**config.mk**
```make
export PLATFORM = ihp-sg13g2
export DESIGN_NAME = df_serial_add_ctrl
export DESIGN_NICKNAME = d
export VERILOG_FILES = /design/src/rtl/df_serial_add_ctrl.sv
export SDC_FILE = /design/constraint.sdc
export NUM_CORES = 1
export LEC_CHECK = 0
export BUFFER_PORTS_ARGS = -buffer_cell sg13g2_buf_2
export CORE_MARGIN = 35
export CORE_UTILIZATION = 42
export CTS_BUF_LIST = sg13g2_buf_4
export DETAILED_ROUTE_END_ITERATION = 16
export HOLD_SLACK_MARGIN = 0.03
export PLACE_DENSITY = 0.69
export SETUP_SLACK_MARGIN = 0.1
export SLEW_MARGIN = 15
export SYNTH_ARGS = -nofsm -noshare
export SYNTH_HDL_FRONTEND = slang
export SYNTH_SLANG_ARGS = --single-unit
export TNS_END_PERCENT = 10
```
**constraint.sdc**
```tcl
create_clock -name clk -period 0.8 [get_ports clk]
set_input_delay 0.04 -clock clk [delete_from_list [all_inputs] [get_ports clk]]
set_output_delay 0.04 -clock clk [all_outputs]
set_load 0.02 [all_outputs]
```
**src/rtl/df_serial_add_ctrl.sv**
```systemverilog
// rtl/df_serial_add_ctrl.sv - bit-serial add sequencer driving one external full adder
//
// Purpose
//   Accepts two WIDTH-bit operands over a valid/ready handshake, walks them
//   LSB-first through a single external df_fulladder (one bit per cycle, carry
//   kept in a flop between steps) and returns the WIDTH-bit sum and carry-out
//   over a second valid/ready handshake.
//
// Ports
//   clk, rst              clock and synchronous active-high reset
//   in_valid/in_ready     operand handshake; in_ready is high only when idle
//   in_a, in_b            unsigned operands, held by the source until accepted
//   in_sub                (DF_SERIAL_ADD_SUB_EN only) subtract in_b from in_a
//   out_valid/out_ready   result handshake; result held while out_ready is low
//   out_sum, out_co       result bits and final carry-out
//   fa_a, fa_b, fa_ci     to the external full adder, zero outside RUN
//   fa_s, fa_co           from the external full adder
//
// Configuration
//   DF_SERIAL_ADD_SUB_EN  adds in_sub; subtract is a + ~b + 1 with the carry
//                         flop preset to 1, so out_co=1 means no borrow.

module df_serial_add_ctrl #(
  parameter int WIDTH = 16
) (
  input  logic             clk,
  input  logic             rst,
  input  logic             in_valid,
  output logic             in_ready,
  input  logic [WIDTH-1:0] in_a,
  input  logic [WIDTH-1:0] in_b,
`ifdef DF_SERIAL_ADD_SUB_EN
  input  logic             in_sub,
`endif
  output logic             out_valid,
  input  logic             out_ready,
  output logic [WIDTH-1:0] out_sum,
  output logic             out_co,
  output logic             fa_a,
  output logic             fa_b,
  output logic             fa_ci,
  input  logic             fa_s,
  input  logic             fa_co
);

  localparam int CNT_W = (WIDTH > 1) ? $clog2(WIDTH) : 1;

  typedef enum logic [1:0] {
    S_IDLE = 2'd0,
    S_RUN  = 2'd1,
    S_DONE = 2'd2
  } state_t;

  state_t state;
  state_t state_nxt;

  logic [WIDTH-1:0] a_sh;
  logic [WIDTH-1:0] b_sh;
  logic [WIDTH-1:0] sum_sh;
  logic             carry;
  logic [CNT_W-1:0] cnt;
  logic             last_bit;
  logic             b_bit;
  logic             carry_init;

  assign last_bit = (cnt == CNT_W'(WIDTH - 1));

`ifdef DF_SERIAL_ADD_SUB_EN
  logic sub_q;

  // Subtract feeds the inverted B bit; the +1 comes from the preset carry.
  assign b_bit      = b_sh[0] ^ sub_q;
  assign carry_init = in_sub;

  always_ff @(posedge clk) begin
    if (rst) begin
      sub_q <= 1'b0;
    end else if (state == S_IDLE && in_valid) begin
      sub_q <= in_sub;
    end
  end
`else
  assign b_bit      = b_sh[0];
  assign carry_init = 1'b0;
`endif

  // The result registers double as the output: they only change in RUN, so
  // they are naturally stable for the whole of DONE.
  assign out_sum = sum_sh;
  assign out_co  = carry;

  always_ff @(posedge clk) begin
    if (rst) begin
      state <= S_IDLE;
    end else begin
      state <= state_nxt;
    end
  end

  always_comb begin
    state_nxt = state;
    in_ready  = 1'b0;
    out_valid = 1'b0;
    fa_a      = 1'b0;
    fa_b      = 1'b0;
    fa_ci     = 1'b0;
    case (state)
      S_IDLE: begin
        in_ready = 1'b1;
        if (in_valid) begin
          state_nxt = S_RUN;
        end
      end
      S_RUN: begin
        fa_a  = a_sh[0];
        fa_b  = b_bit;
        fa_ci = carry;
        if (last_bit) begin
          state_nxt = S_DONE;
        end
      end
      S_DONE: begin
        out_valid = 1'b1;
        if (out_ready) begin
          state_nxt = S_IDLE;
        end
      end
      default: begin
        state_nxt = S_IDLE;
      end
    endcase
  end

  always_ff @(posedge clk) begin
    if (rst) begin
      a_sh   <= '0;
      b_sh   <= '0;
      sum_sh <= '0;
      carry  <= 1'b0;
      cnt    <= '0;
    end else begin
      case (state)
        S_IDLE: begin
          if (in_valid) begin
            a_sh  <= in_a;
            b_sh  <= in_b;
            carry <= carry_init;
            cnt   <= '0;
          end
        end
        S_RUN: begin
          // Sum bits enter at the MSB so after WIDTH steps bit 0 sits at the LSB.
          sum_sh <= {fa_s, sum_sh[WIDTH-1:1]};
          carry  <= fa_co;
          a_sh   <= a_sh >> 1;
          b_sh   <= b_sh >> 1;
          // Hold on the last bit so the counter never wraps for power-of-two WIDTH.
          if (!last_bit) begin
            cnt <= cnt + CNT_W'(1);
          end
        end
        default: begin
        end
      endcase
    end
  end

endmodule
```
**ihp-sg13g2_excerpts/config.mk**
```make
# Some lines of ihp-sg13g2/config.mk
# The design's config.mk overrides what is set with ?=.
export DONT_USE_CELLS += \
sg13g2_lgcp_1 \
sg13g2_sighold \
sg13g2_slgcp_1 \
sg13g2_dfrbp_2
export IO_PLACER_V ?= Metal2
export IO_PLACER_H ?= Metal3
export MIN_ROUTING_LAYER    ?= Metal2
export MAX_ROUTING_LAYER    ?= Metal5
```
**ihp-sg13g2_excerpts/tech.lef**
```lef
# Some lines of ihp-sg13g2/lef/sg13g2_tech.lef
LAYER Metal1
  TYPE ROUTING ;
  DIRECTION HORIZONTAL ;
  PITCH 0.42 ;
  WIDTH 0.16 ;
END Metal1
LAYER Metal2
  TYPE ROUTING ;
  DIRECTION VERTICAL ;
  PITCH 0.48 ;
  WIDTH 0.20 ;
END Metal2
LAYER Metal3
  TYPE ROUTING ;
  DIRECTION HORIZONTAL ;
  PITCH 0.42 ;
  WIDTH 0.20 ;
END Metal3
LAYER Metal4
  TYPE ROUTING ;
  DIRECTION VERTICAL ;
  PITCH 0.48 ;
  WIDTH 0.20 ;
END Metal4
LAYER Metal5
  TYPE ROUTING ;
  DIRECTION HORIZONTAL ;
  PITCH 0.42 ;
  WIDTH 0.20 ;
END Metal5
# Some lines of ihp-sg13g2/lef/sg13g2_stdcell.lef
SITE CoreSite
  CLASS CORE ;
  SIZE 0.48 BY 3.78 ;
END CoreSite
```
**ihp-sg13g2_excerpts/setRC.tcl**
```tcl
# Some lines of ihp-sg13g2/setRC.tcl
# kohm/um and pF/um, for estimates until the routed wires are extracted.
set_layer_rc -layer Metal2 -resistance 2.53519E-03 -capacitance 1.69121E-04
set_layer_rc -layer Metal3 -resistance 1.54329E-03 -capacitance 1.82832E-04
set_layer_rc -layer Metal4 -resistance 6.31424E-04 -capacitance 1.66454E-04
set_layer_rc -layer Metal5 -resistance 6.84051E-04 -capacitance 8.57431E-05
set_wire_rc -signal -resistance 2.07259E-03 -capacitance 1.73072E-04
set_wire_rc -clock -resistance 2.48603E-03 -capacitance 1.44812E-04
```
**ihp-sg13g2_excerpts/cells.lib**
```liberty
/* Excerpt of the cell library that the flow read, with its values unchanged. Cells: for some kinds
   of gate, the type with the most total area after synthesis of the first run. It also covers part
   of the worst setup path after layout of the first run. Delay tables are given for some arcs of
   that path, cut to the rows and columns near its slews and loads. Other cells, attributes and
   tables are omitted. */
/* ihp-sg13g2/lib/sg13g2_stdcell_typ_1p20V_25C.lib */
library (sg13g2_stdcell_typ_1p20V_25C) {
  delay_model : table_lookup;
  capacitive_load_unit (1,pf);
  leakage_power_unit : "1pW";
  time_unit : "1ns";
  voltage_unit : "1V";
  nom_temperature : 25;
  nom_voltage : 1.2;
  operating_conditions (sg13g2_stdcell_typ_1p20V_25C) {
    process : 1;
    temperature : 25;
    voltage : 1.2;
  }
  lu_table_template (TIMING_DELAY_7x7ds1) {
    variable_1 : input_net_transition;
    variable_2 : total_output_net_capacitance;
  }
  cell (sg13g2_a21oi_2) {
    area : 14.5152;
    pin (Y) {
      direction : "output";
      function : "!((A1*A2)+B1)";
      max_capacitance : 0.6;
      timing () {
        related_pin : "A2";
        timing_sense : negative_unate;
        timing_type : combinational;
        cell_fall (TIMING_DELAY_7x7ds1) {
          index_1 ("0.0186, 0.0966");
          index_2 ("0.001, 0.0468");
          values ( \
            "0.0407251, 0.137925", \
            "0.0687005, 0.175312" \
          );
        }
      }
    }
    pin (A1) {
      direction : "input";
      capacitance : 0.00581304;
      rise_capacitance : 0.00575811;
      fall_capacitance : 0.00586796;
    }
    pin (A2) {
      direction : "input";
      capacitance : 0.00608028;
      rise_capacitance : 0.00617136;
      fall_capacitance : 0.0059892;
    }
    pin (B1) {
      direction : "input";
      capacitance : 0.00564011;
      rise_capacitance : 0.00578165;
      fall_capacitance : 0.00549856;
    }
  }
  cell (sg13g2_a221oi_1) {
    area : 14.5152;
    cell_leakage_power : 157.856;
    pin (Y) {
      direction : "output";
      function : "!((A1*A2)+(B1*B2)+C1)";
      max_capacitance : 0.3;
    }
    pin (A1) {
      direction : "input";
      capacitance : 0.00296655;
      rise_capacitance : 0.00294125;
      fall_capacitance : 0.00299185;
    }
    pin (A2) {
      direction : "input";
      capacitance : 0.00300247;
      rise_capacitance : 0.00305076;
      fall_capacitance : 0.00295419;
    }
    pin (B1) {
      direction : "input";
      capacitance : 0.00292453;
      rise_capacitance : 0.00291621;
      fall_capacitance : 0.00293285;
    }
    pin (B2) {
      direction : "input";
      capacitance : 0.00302059;
      rise_capacitance : 0.00308525;
      fall_capacitance : 0.00295594;
    }
    pin (C1) {
      direction : "input";
      capacitance : 0.0028559;
      rise_capacitance : 0.00293337;
      fall_capacitance : 0.00277843;
    }
  }
  cell (sg13g2_buf_2) {
    area : 9.072;
    pin (X) {
      direction : "output";
      function : "A";
      max_capacitance : 0.6;
      timing () {
        related_pin : "A";
        timing_sense : positive_unate;
        timing_type : combinational;
        cell_rise (TIMING_DELAY_7x7ds1) {
          index_1 ("0.0186, 0.0966");
          index_2 ("0.001, 0.0468");
          values ( \
            "0.0560683, 0.126202", \
            "0.0935084, 0.164723" \
          );
        }
      }
    }
    pin (A) {
      direction : "input";
      capacitance : 0.00261926;
      rise_capacitance : 0.002663;
      fall_capacitance : 0.00257552;
    }
  }
  cell (sg13g2_dfrbpq_1) {
    area : 48.9888;
    cell_leakage_power : 510.516;
    pin (Q) {
      direction : "output";
      function : "IQ";
      max_capacitance : 0.3;
    }
    pin (CLK) {
      direction : "input";
      capacitance : 0.00276968;
      rise_capacitance : 0.00296935;
      fall_capacitance : 0.00253673;
    }
    pin (D) {
      direction : "input";
      capacitance : 0.00141962;
      rise_capacitance : 0.00140953;
      fall_capacitance : 0.00142972;
    }
    pin (RESET_B) {
      direction : "input";
      capacitance : 0.00508666;
      rise_capacitance : 0.00509659;
      fall_capacitance : 0.00507838;
    }
    ff (IQ,IQN) {
      clear : "RESET_B'";
      clocked_on : "CLK";
      next_state : "D";
    }
  }
  cell (sg13g2_dfrbpq_2) {
    area : 50.8032;
    pin (Q) {
      direction : "output";
      function : "IQ";
      max_capacitance : 0.6;
      timing () {
        related_pin : "CLK";
        timing_sense : non_unate;
        timing_type : rising_edge;
        cell_rise (TIMING_DELAY_7x7ds1) {
          index_1 ("0.0186, 0.0966, 0.174");
          index_2 ("0.001, 0.0468");
          values ( \
            "0.167479, 0.239245", \
            "0.205028, 0.276785", \
            "0.230715, 0.302456" \
          );
        }
      }
    }
    pin (CLK) {
      direction : "input";
      capacitance : 0.00277906;
      rise_capacitance : 0.00297907;
      fall_capacitance : 0.00254571;
    }
    pin (D) {
      direction : "input";
      capacitance : 0.00142328;
      rise_capacitance : 0.00141333;
      fall_capacitance : 0.00143324;
    }
    pin (RESET_B) {
      direction : "input";
      capacitance : 0.00513072;
      rise_capacitance : 0.00514108;
      fall_capacitance : 0.00512209;
    }
    ff (IQ,IQN) {
      clear : "RESET_B'";
      clocked_on : "CLK";
      next_state : "D";
    }
  }
  cell (sg13g2_inv_1) {
    area : 5.4432;
    cell_leakage_power : 63.0032;
    pin (Y) {
      direction : "output";
      function : "!(A)";
      max_capacitance : 0.3;
    }
    pin (A) {
      direction : "input";
      capacitance : 0.00286745;
      rise_capacitance : 0.0029192;
      fall_capacitance : 0.00281571;
    }
  }
  cell (sg13g2_nand2_1) {
    area : 7.2576;
    cell_leakage_power : 81.2456;
    pin (Y) {
      direction : "output";
      function : "!(A*B)";
      max_capacitance : 0.3;
    }
    pin (A) {
      direction : "input";
      capacitance : 0.00288593;
      rise_capacitance : 0.00292764;
      fall_capacitance : 0.00284422;
    }
    pin (B) {
      direction : "input";
      capacitance : 0.00297812;
      rise_capacitance : 0.00309603;
      fall_capacitance : 0.0028602;
    }
  }
  cell (sg13g2_nor2b_2) {
    area : 12.7008;
    pin (Y) {
      direction : "output";
      function : "!(A+!B_N)";
      max_capacitance : 0.6;
      timing () {
        related_pin : "B_N";
        timing_sense : positive_unate;
        timing_type : combinational;
        cell_rise (TIMING_DELAY_7x7ds1) {
          index_1 ("0.0186, 0.0966");
          index_2 ("0.001, 0.0468, 0.078");
          values ( \
            "0.0785573, 0.213982, 0.30378", \
            "0.116584, 0.252127, 0.34221" \
          );
        }
      }
    }
    pin (A) {
      direction : "input";
      capacitance : 0.00567165;
      rise_capacitance : 0.00582798;
      fall_capacitance : 0.00551533;
    }
    pin (B_N) {
      direction : "input";
      capacitance : 0.00268047;
      rise_capacitance : 0.00272502;
      fall_capacitance : 0.00263592;
    }
  }
}
```
======== Word level (Yosys, flattened, before mapping) ========
Cells that the tools add are included.
storage, ports and cells
  latch bits .............................. 0
  bits of input ports ..................... 38
  bits in registers ....................... 55
  output and inout port bits .............. 22
  memory bits (writable) .................. 0
  memories ................................ 0
  bits in read-only memories .............. 0
cells by class
  equality and inequality tests ........... 7
  shift-type cells ........................ 0
  multiply operators ...................... 0
  muxes and demuxes ....................... 18
  add/sub/neg operators ................... 1
  reduce and logical (&&, ||, !) cells .... 5
  bitwise gates (word level) .............. 0
  $lt $le $gt $ge ......................... 0
  divide/modulo/power cells ............... 0
operators by type and width
  kind                                                             count
  16-bit case mux with 2 select lines                              2
  16-bit 2-to-1 mux                                                2
  4-bit 2-to-1 mux                                                 2
  2-bit inequality test, second input constant                     4
  4-bit case mux with 2 select lines                               1
  1-bit 2-to-1 mux                                                 6
  2-bit 2-to-1 mux                                                 3
  2-bit case mux with 3 select lines                               1
  3-bit AND reduction                                              2
  4-bit by 1-bit adder with 4-bit output, second input constant    1
  4-bit == test, second input constant                             1
  2-bit by 1-bit == test with 1-bit output, second input constant  1
  2-bit == test, second input constant                             1
  2-bit logical NOT                                                1
  1-bit case mux with 2 select lines                               1
  2-bit AND reduction                                              1
  2-bit nonzero test                                               1

======== Logic depth before layout (Yosys ltp) ========
Gate-level depths: netlist of the first run.
  word-level depth ........................ 3
  mapped depth ............................ 6
  depth with buffers taken out ............ 4

======== Least setup slack after synthesis of the first run ========
No wires, ideal clock.
  path type ............................... register to register
  start ................................... register state[0]
  end ..................................... register cnt[2]
  stages on the path, launching flop included .. 5
  clock period less this slack ............ 882 ps
  setup time .............................. 125 ps
  data required time ...................... 675 ps
  slack ................................... -82 ps
  arrival ................................. 757 ps
  cells stage by stage .................... dfrbpq_1 -> nor2_1 -> nand2_1 -> a221oi_1 -> nor3_1
on the way
  cells in the longest elaborated chain, start to end .. 3
  elaborated cells on any way between the ends .. 7
ends and longest elaborated chain
  what                                                                                  RTL line  text
  start, declared                                                                       54        state_t state;
  start signal, assigned                                                                96        state <= state_nxt;
  2-bit by 1-bit == test with 1-bit output / 2-bit logical NOT (equally long branches)  142       case (state)
  2-bit inequality test (no source line) / 2-bit nonzero test (equally long branches)   -
  3-bit AND reduction (no source line)                                                  -
  end signal, assigned                                                                  159       cnt <= cnt + CNT_W'(1);
  end, declared                                                                         61        logic [CNT_W-1:0] cnt;
Several ways; a longest one is shown, not always the timed one.
A chain may end at the register's enable or synchronous reset.

======== Final worst setup path of the first run ========
  start ................................... register state[0]
  end ..................................... register a_sh[3]
on the way
  cells in the longest elaborated chain, start to end .. 3
  elaborated cells on any way between the ends .. 6
ends and longest elaborated chain
  what                                                                                  RTL line  text
  2-bit by 1-bit == test with 1-bit output / 2-bit logical NOT (equally long branches)  142
  2-bit nonzero test (no source line) / 2-bit inequality test (equally long branches)   -
  2-bit AND reduction (no source line)                                                  -
  end signal, assigned                                                                  145       a_sh <= in_a;
  end signal, assigned                                                                  155       a_sh <= a_sh >> 1;
  end, declared                                                                         57        logic [WIDTH-1:0] a_sh;
Several ways; a longest one is shown, not always the timed one.

======== Use of the excerpt's cells after synthesis of the first run ========
instances and area
  cell type                      count  total area (µm²)
  dfrbpq_1                       55     2694.4
  nand2_1                        64     464.5
  a221oi_1                       30     435.5
  a21oi_2                        26     377.4
  inv_1                          32     174.2
  buf_2                          6      54.4
  nor2b_2                        1      12.7
  types not in the excerpt (16)  74     868.9
  total                          288    5081.9

======== Worst setup path after layout of the first run, arc by arc ========
Loads are pin plus wire capacitance. Wire resistance can move a delay away from a plain table lookup.
start of the path
  path type ............................... register to register
  clock arrival at the launching flip-flop .. 0.2356 ns
arc by arc
  cell type  pins    edge in and out  wire delay to the input (ns)  input slew (ns)  fanout  output load (pF)  cell delay (ns)
  dfrbpq_2   CLK->Q  rise->rise       0.0000                        0.0481           4       0.0218            0.2142
  nor2b_2    B_N->Y  rise->rise       0.0001                        0.0562           2       0.0132            0.1328
  buf_2      A->X    rise->rise       0.0001                        0.0719           2       0.0231            0.1157
  buf_8      A->X    rise->rise       0.0003                        0.0579           2       0.0172            0.0813
  buf_8      A->X    rise->rise       0.0002                        0.0237           8       0.0635            0.0824
  a21oi_2    A2->Y   rise->fall       0.0007                        0.0433           1       0.0092            0.0675
  a221oi_1   B2->Y   fall->rise       0.0001                        0.0502           1       0.0068            0.1707
at the end point
  arrival ................................. 1.1019 ns
  data required time ...................... 0.8876 ns
  slack ................................... -0.2143 ns

==> results of run 1 <==
[worst paths after layout]
check	slack [ns]	cells after the start	to	from
setup / recovery	-0.21	6	a_sh[3]	state[0]
hold / removal	0.04	3	cnt[0]	rst
setup reg to reg	-0.21	6	a_sh[3]	state[0]
hold reg to reg	0.31	2	b_sh[1]	b_sh[1]
[power breakdown]
group	internal [mW]	switching, mW
Clock	0.439	0.623
Combinational	0.763	0.568
Sequential	3.97	0.0873
[worst register-to-register path: stages, from the launching register on]
cell and delay, ns:
dfrbpq_2 0.21, nor2b_2 0.13, buf_2 0.12, buf_8 0.08
buf_8 0.08, a21oi_2 0.07, a221oi_1 0.17
[metal layers]
metal / vias to the layer above / wire length [um] / part of all wire [%]
Metal1: 1393 / - / -
Metal2: 1134 / 6940 / 61
Metal5: - / 0 / 0
Metal4: 0 / 107 / 0.93
Metal3: 31 / 4420 / 39
[per-stage QoR]
step	total power, mW	hold WS [ns]	cells	instance area [um2]
2_1_floorplan	4.79	0.146	342	5560
3_3_place_gp	5.04	0.212	435	6340
3_5_place_dp	5.07	0.216	435	6340
4_1_cts	6.38	0.0313	492	7380
5_1_grt	6.68	0.0392	496	7560
6_report	6.45	0.0432	496	7560
[cell type report]
cell class	instances	area share, %
Timing Repair Buffer	163	30.2
Clock buffer	9	1.73
Multi-Input combinational cell	176	24.4
Tie cell	55	5.28
Clock inverter	6	0.432
Sequential cell	55	35.7
Inverter	32	2.31
[sequential cells by signal, summed over array words and instances (netlist names)]
name and flops:
out_co 1, out_sum 16, cnt 4, a_sh 16
b_sh 16, state 2
[timing repair]
action | 4_1_cts | 5_1_grt
resized for setup | 33 | 24
setup endpoints to repair | 60 | 60
pin swaps | 7 | 7
hold buffers | 35 | 0
setup buffers | 7 | 4
cloned | 0 | 0
endpoints found under the hold margin | 37 | 0
[kinds of logic after synthesis]
| kind of cell | after synthesis |
|---|---|
| other cells | 1 |
| compound gates | 85 |
| flops | 55 |
| simple gates | 90 |
| buf+inv | 56 |
| mux | 1 |
[layout by cell type (no fill, tap or decap), types with 3 or more instances in the layout]
master | netlist | final
buf_4 | 0 | 12
a221oi_1 | 30 | 30
a21oi_2 | 26 | 29
a21oi_1 | 22 | 19
buf_2 | 6 | 69
nand2_2 | 0 | 3
dlygate4sd3_1 | 0 | 35
nand3_1 | 3 | 3
buf_1 | 8 | 24
nor2_1 | 13 | 9
inv_1 | 32 | 38
nor2_2 | 0 | 4
buf_8 | 7 | 27
a22oi_1 | 5 | 5
nand2_1 | 64 | 61
tiehi | 1 | 55
buf_16 | 3 | 5
dfrbpq_1 | 55 | 53
==> results.cfg, run 1 <==
[synth]
synth.avg_cell_area_um2 = 17.6
synth_comb_area_leader = compound AO/OA/AOI/OAI gates
synth_compound_area_share_pct = 21.3
synthMuxAreaShare_pct = 0.357
synth_cells = 288
synth-seq-cells = 55
synth_common_cells = 64 x nand2_1, 55 x dfrbpq_1, 32 x inv_1
synth-simple-area-share_pct = 13.6
synth_area_leaders = dfrbpq_1 53%, nand2_1 9.1%, a221oi_1 8.6%, a21oi_2 7.4%, a21oi_1 3.9%
synthFlopType = dfrbpq_1
synth.top_cell.area_share_pct = 53.0
ys_seq_area_share_pct = 53.0
yosysWarnings = 1
yosys.area.top_type = dfrbpq_1
syn_area_um2 = 5080
synth.distinct_cells = 23
synth_most_common_cell = nand2_1
synth_xor_area_share_pct = 0

[clock_tree]
cts_tree = built
clkSlewWorstSetupHoldPaths_ns = 0.06
clkLatencyLatePin_ns = 0.24
cts_buffers = 9
clockBufferDepth = 2
htree_levels = 3
cts_sinks = 55
cts-root-buf = buf_4

[global_routing]
use_metal4_pct = 0
gr-max-usage-layer = Metal2
grt_pass1_vias = 2633
grt_use_metal2_pct = 12.4
overflow = 0
grt_start_max_net_pins = 9
grt_usage_pct = 4.64
gr-usage-metal3_pct = 6.77
antenna_found_initial = 0
grt_pass1_wl_um = 17300

[die]
io_pins = 60
coreArea_um2 = 11600
chipWidth_um = 180
initial_utilization_pct = 43.7
tap_cells = 0
fp.dieH_um = 180
rows = 28
dieArea_um2 = 32400

[drt]
drt_wl_total_um = 11500
vias = 2558
wire_per_inst_um = 23.1
first_iter_violations = 141
ant_nets = 0
drt_first_pass_iters = 4
viasPerCell = 5.16
drc = 0

[setup_path]
crit_required_ns = 0.89
cp-end-kind = flop
crit_slowest_cell = dfrbpq_2
crit_family = buffers and inverters
critPathLaunchType = flop
cp_common_cell = buf_8
slowest_delay_ns = 0.21
crit_type = flop to flop
path_buf_inv = 3
crit_path_max_fanout = 8
cp_data_arrival_time_ns = 1.10
path_cells = nor2b_2, buf_2, buf_8, buf_8, a21oi_2, a221oi_1

[power_and_ir_drop]
leakage_nw = 318
powerDensity_nw_per_um2 = 854
peakVddDrop_v = 0.00781

[job]
drv_cap = 0

[final_layout]
seq_area_um2 = 2700
antennaDiodeCount = 0
multi_input_area_um2 = 1840
post-route-util_pct = 64.9
fillerInstances = 571
nets = 530
syn2layout_area_growth_pct = 48.7
drive_above_1_share_pct = 31.0

[placement]
dpl.hpwl_um = 8410
gp_congestion = 0.509
dp_worst_setup_slack_ns = -0.147
port-buffer-count = 59

[sta]
period_minus_slack_ns = 1.01
drv_fanout = 0
rsz0062_at_grt = true
setup_viol = 57
fin_worst_skew_ns = 0.00656
finalCritPeriodShare_pct = 127
slew_viol_final = 0
max_freq_ghz = 0.986
relSlewSlack_pct = 93.5
fin_setup_tns_ns = -6.60
tightestPinTransition_ns = 0.163
setup_ws_ns = -0.214
hold_viol = 0

[run_status]
outcome = finished with violations
violations = setup timing

[min_path]
hold_path.class = input port to flop
Note: power is estimated with default switching activity, not from simulation.
==> run 2, diff against run 1 <==
--- a/config.mk
+++ b/config.mk
@@ -11,7 +11,7 @@
 export CTS_BUF_LIST = sg13g2_buf_4
 export DETAILED_ROUTE_END_ITERATION = 16
 export HOLD_SLACK_MARGIN = 0.03
-export PLACE_DENSITY = 0.69
+export PLACE_DENSITY = 0.66
 export SETUP_SLACK_MARGIN = 0.1
 export SLEW_MARGIN = 15
 export SYNTH_ARGS = -nofsm -noshare
==> constraint.sdc (replaced) <==
create_clock -name clk -period 1 [get_ports clk]
set_input_delay 0.05 -clock clk [delete_from_list [all_inputs] [get_ports clk]]
set_output_delay 0.05 -clock clk [all_outputs]
set_load 0.02 [all_outputs]
==> run 2 against run 1 <==
Critical path type unchanged. Wire length shrank 7.7%. Worst setup slack improved by 0.23 ns. Die area stayed put. Power down 24%. Maximum frequency up 3.3%. Utilization down 3.8 points. Count of clock-buffer cells in the layout is the same. Critical endpoint is now b_sh[12]. The flow now finishes without violations. Cell count down 3.4%.
==> results.cfg, run 2 (synthesis results as in run 1) <==
[min_path]
hp-start = in_valid
hold_path.class = input port to flop
worstHoldPathCells = 4
min_to = b_sh[15]

[sta]
rsz0062_at_grt = true
setup_viol = 0
relSlewSlack_pct = 92.6
fin_setup_tns_ns = 0
slew_viol_final = 0
hold_ws_ns = 0.0985
fin_worst_skew_ns = 0.00389
max_freq_ghz = 1.02
finalCritPeriodShare_pct = 98.2
drv_fanout = 0
period_minus_slack_ns = 0.982
tightestPinTransition_ns = 0.186
hold_viol = 0

[setup_path]
cp-end-kind = flop
crit_family = compound AO/OA/AOI/OAI gates
path_cells = o21ai_1, buf_2, buf_8, a21oi_2, a221oi_1
critPathLaunchType = flop
crit_slowest_cell = dfrbpq_2
slowest_delay_ns = 0.20
crit-reg2reg-capture = b_sh[12]
crit_required_ns = 1.09
path_buf_inv = 2
cp_data_arrival_time_ns = 1.07
rrSetupSlack_ns = 0.02
crit_path_max_fanout = 7
r2r-start = state[0]
crit_type = flop to flop
r2r_cells = 5

[clock_tree]
clkSlewWorstSetupHoldPaths_ns = 0.05
clkLatencyLatePin_ns = 0.23
clockBufferDepth = 2
htree_levels = 3
cts_buffers = 9
cts-root-buf = buf_4
cts_sinks = 55
cts_tree = built

[final_layout]
antennaDiodeCount = 0
layout.cells.most_common_list = 65 x buf_2, 64 x nand2_1, 55 x tiehi
post-route-util_pct = 61.1
syn2layout_area_growth_pct = 39.9
final_common_cell = buf_2
fillerInstances = 631
nets = 518
fin_area_um2 = 7110
drive_above_1_share_pct = 28.4

[global_routing]
overflow = 0
antenna_found_initial = 0
grt_pass1_vias = 2567
grt_pass1_wl_um = 16500
grt_start_max_net_pins = 9
grt_usage_pct = 4.40

[placement]
gp_congestion = 0.504
dpl.hpwl_um = 8080
placed_area_um2 = 6050
port-buffer-count = 59

[power_and_ir_drop]
clkPwrFrac_pct = 16.0
seq_power_share_pct = 66.2
powerDensity_nw_per_um2 = 691
peakVddDrop_v = 0.0128
p_int_mw = 3.99
leakage_nw = 329
p_total_mw = 4.91
power_frac_comb_pct = 17.9
p_sw_mw = 0.924
swShare_pct = 18.8

[die]
tap_cells = 0
fp.dieH_um = 180
chipWidth_um = 180
rows = 28
coreArea_um2 = 11600
initial_utilization_pct = 43.7
dieArea_um2 = 32400
io_pins = 60

[job]
drv_cap = 0

[drt]
vias = 2423
drt_wl_total_um = 10600
drt_first_pass_iters = 4
viasPerCell = 5.06
ant_nets = 0
wire_per_inst_um = 22.1
drc = 0
first_iter_violations = 104

[run_status]
outcome = completed
-- run 2: layout make-up --
class                   instances  area, um2  area share [%]
tie cells                      55        399            5.62
repair buffers                151       1880            26.5
clock inverters                 1       5.44          0.0766
clock buffers                   9        131            1.84
flip-flops and latches         55       2700            38.0
inverters                      32        174            2.45
multi-input cells             176       1820            25.6
-- run 2: metal layers --
layer	vias up	routed length, um	global-route usage (%)
Metal5	-	0	0
Metal4	0	143	0
Metal3	31	4380	6.78
Metal2	1042	6060	11.3
Metal1	1350	-	-
-- run 2: what timing repair did --
| action | in CTS | in global routing |
|---|---|---|
| hold endpoints to repair | 35 | 0 |
| pin swaps | 1 | 17 |
| setup buffers | 11 | 1 |
| hold buffers | 35 | 0 |
| endpoints found under the setup margin | 51 | 60 |
| gates resized for setup | 24 | 19 |
-- run 2: worst max path at each step --
stage                     slack, ns  startpoint          to  cells past startpoint
after global placement         0.05    state[0]  out_sum[2]                      5
final                          0.02    state[0]    b_sh[12]                      5
after floorplan                0.12    state[0]      cnt[2]                      4
after detailed placement      0.001    state[0]  out_sum[4]                      5
after CTS                      0.01    state[0]       fa_ci                      5
after global routing          -0.06    state[0]       fa_ci                      5
-- run 2: through the flow --
step                      cells  worst slack [ns]
after global routing        479           -0.0571
after detailed placement    422           0.00115
after CTS                   478            0.0137
after floorplan             342             0.118
after global placement      422            0.0469
final                       479            0.0181
-- run 2: worst reg2reg max path: stages, from the launching register on --
cell,delay (ns)
dfrbpq_2,0.20
o21ai_1,0.17
buf_2,0.19
buf_8,0.11
a21oi_2,0.03
a221oi_1,0.14
-- run 2: power by group through the flow --
stage	clock, mW	combinational (mW)	sequential, mW
after global routing	0.883	0.957	3.26
after detailed placement	0	0.655	3.29
after global placement	0	0.644	3.28
final	0.783	0.879	3.25
after CTS	0.835	0.820	3.25
after floorplan	0	0.519	3.27
==> run 3, diff against run 2 <==
--- a/config.mk
+++ b/config.mk
@@ -10,9 +10,11 @@
 export CORE_UTILIZATION = 42
 export CTS_BUF_LIST = sg13g2_buf_4
 export DETAILED_ROUTE_END_ITERATION = 16
+export GPL_ROUTABILITY_DRIVEN = 0
+export GPL_TIMING_DRIVEN = 0
 export HOLD_SLACK_MARGIN = 0.03
 export PLACE_DENSITY = 0.66
-export SETUP_SLACK_MARGIN = 0.1
+export SETUP_SLACK_MARGIN = 0.02
 export SLEW_MARGIN = 15
 export SYNTH_ARGS = -nofsm -noshare
 export SYNTH_HDL_FRONTEND = slang
==> run 3 against run 2 <==
Power increased by 6.1%. The flow now finishes with violations (setup timing). Register-to-register slack got worse by 0.10 ns. Via count increased by 7.1%.
==> results.cfg, run 3 (synthesis results as in run 1) <==
[run_status]
outcome = finished with violations
violations = setup timing

[setup_path]
rrSetupSlack_ns = -0.08
cp_data_arrival_time_ns = 1.16
crit_path_max_fanout = 8
r2r-start = state[0]
r2r_cells = 8
crit_type = flop to flop
critPathLaunchType = flop
crit_required_ns = 1.08
crit-reg2reg-capture = a_sh[3]
cp-end-kind = flop

[die]
chipWidth_um = 180
tap_cells = 0
io_pins = 60
rows = 28
coreArea_um2 = 11600
fp.dieH_um = 180
initial_utilization_pct = 43.7
dieArea_um2 = 32400

[sta]
tightestPinTransition_ns = 0.195
slew_viol_final = 0
finalCritPeriodShare_pct = 108
relSlewSlack_pct = 92.2
drv_fanout = 0
fin_worst_skew_ns = 0.00639
hold_ws_ns = 0.0953
setup_viol = 24
setup_ws_ns = -0.0831
hold_viol = 0
max_freq_ghz = 0.923
rsz0062_at_grt = true
period_minus_slack_ns = 1.08

[job]
drv_cap = 0

[min_path]
min_to = b_sh[15]
hold_path.class = input port to flop
worstHoldPathCells = 4
hp-start = in_valid

[clock_tree]
clkLatencyLatePin_ns = 0.24
clockBufferDepth = 2
cts_tree = built
htree_levels = 3
cts_sinks = 55
cts-root-buf = buf_4
clkSlewWorstSetupHoldPaths_ns = 0.05
cts_buffers = 9

[power_and_ir_drop]
power_frac_comb_pct = 22.2
peakVddDrop_v = 0.0121
powerDensity_nw_per_um2 = 681
p_sw_mw = 1.01
leakage_nw = 320
seq_power_share_pct = 62.3
p_int_mw = 4.20
clkPwrFrac_pct = 15.5
swShare_pct = 19.4

[drt]
ant_nets = 0
drt_wl_total_um = 11900
viasPerCell = 5.34
drc = 0
first_iter_violations = 151
vias = 2596
drt_first_pass_iters = 4
wire_per_inst_um = 24.5

[global_routing]
grt_start_max_net_pins = 9
antenna_found_initial = 0
grt_pass1_vias = 2649
grt_usage_pct = 4.90
overflow = 0
grt_pass1_wl_um = 18400

[placement]
port-buffer-count = 58
dpl.hpwl_um = 8890
dp_worst_setup_slack_ns = -0.527

[final_layout]
syn2layout_area_growth_pct = 50.4
nets = 525
drive_above_1_share_pct = 30.0
layout.cells.most_common_list = 64 x buf_2, 60 x nand2_1, 55 x tiehi
final_common_cell = buf_2
antennaDiodeCount = 0
fillerInstances = 553
## run 3: critical path: stages, from the launching register on
cell and delay, ns:
dfrbpq_2 0.20, buf_2 0.08, o21ai_1 0.13, buf_8 0.11, buf_16 0.08, buf_16 0.07
buf_16 0.07, a21oi_2 0.03, a221oi_1 0.17
## run 3: area by class of cell
type,count,area [um2],area share (%)
buffer,24,510,6.67
clock buffer,9,131,1.71
clock inverter,1,5.44,0.0712
inverter,32,174,2.28
multi-input combinational,176,1830,23.9
sequential,55,2700,35.3
tie,55,399,5.22
timing repair buffer,134,1900,24.9
## run 3: power by group through the flow
stage / Sequential, mW / Combinational [mW] / Clock, mW
floorplan: 3.27 / 0.519 / 0
detailed placement: 3.29 / 0.740 / 0
global route: 3.25 / 1.24 / 0.905
finish: 3.25 / 1.16 / 0.807
CTS: 3.25 / 1.07 / 0.827
global placement: 3.28 / 0.684 / 0
## run 3: worst max-delay path by stage
| stage | slack (ns) | depth (start not counted) | end | startpoint |
|---|---|---|---|---|
| floorplan | 0.12 | 4 | cnt[2] | state[0] |
| global placement | 0.07 | 4 | b_sh[9] | state[1] |
| detailed placement | -0.53 | 7 | a_sh[0] | state[0] |
| CTS | -0.09 | 8 | fa_b | state[0] |
| global route | -0.13 | 8 | a_sh[3] | state[0] |
| finish | -0.08 | 8 | a_sh[3] | state[0] |
## run 3: through the flow
step / instances / utilization (%) / instance area, um2 / TNS [ns] / total power [mW]
6_report: 486 / 65.7 / 7640 / -0.512 / 5.21
5_1_grt: 486 / 65.7 / 7640 / -2.36 / 5.40
4_1_cts: 480 / 64.0 / 7440 / -0.364 / 5.14
3_5_place_dp: 424 / 53.1 / 6170 / -18.56 / 4.03
3_3_place_gp: 400 / 51.6 / 6000 / 0 / 3.97
2_1_floorplan: 342 / - / 5470 / 0 / 3.79
## run 3: layer usage
layer	share of wire [%]	up-vias	GRT usage [%]	wire length, um
Metal5	0	-	0	0
Metal4	2.5	0	0	295
Metal3	40	62	7.22	4730
Metal2	58	1164	13.0	6880
Metal1	-	1370	-	-
## run 3: what timing repair did
action / CTS / global route
endpoints found under the setup margin: 58 / 52
cloned: 0 / 0
hold buffers: 35 / 0
setup buffers: 11 / 8
hold endpoints to repair: 34 / 0
gates resized for setup: 66 / 23
pin swaps: 10 / 29
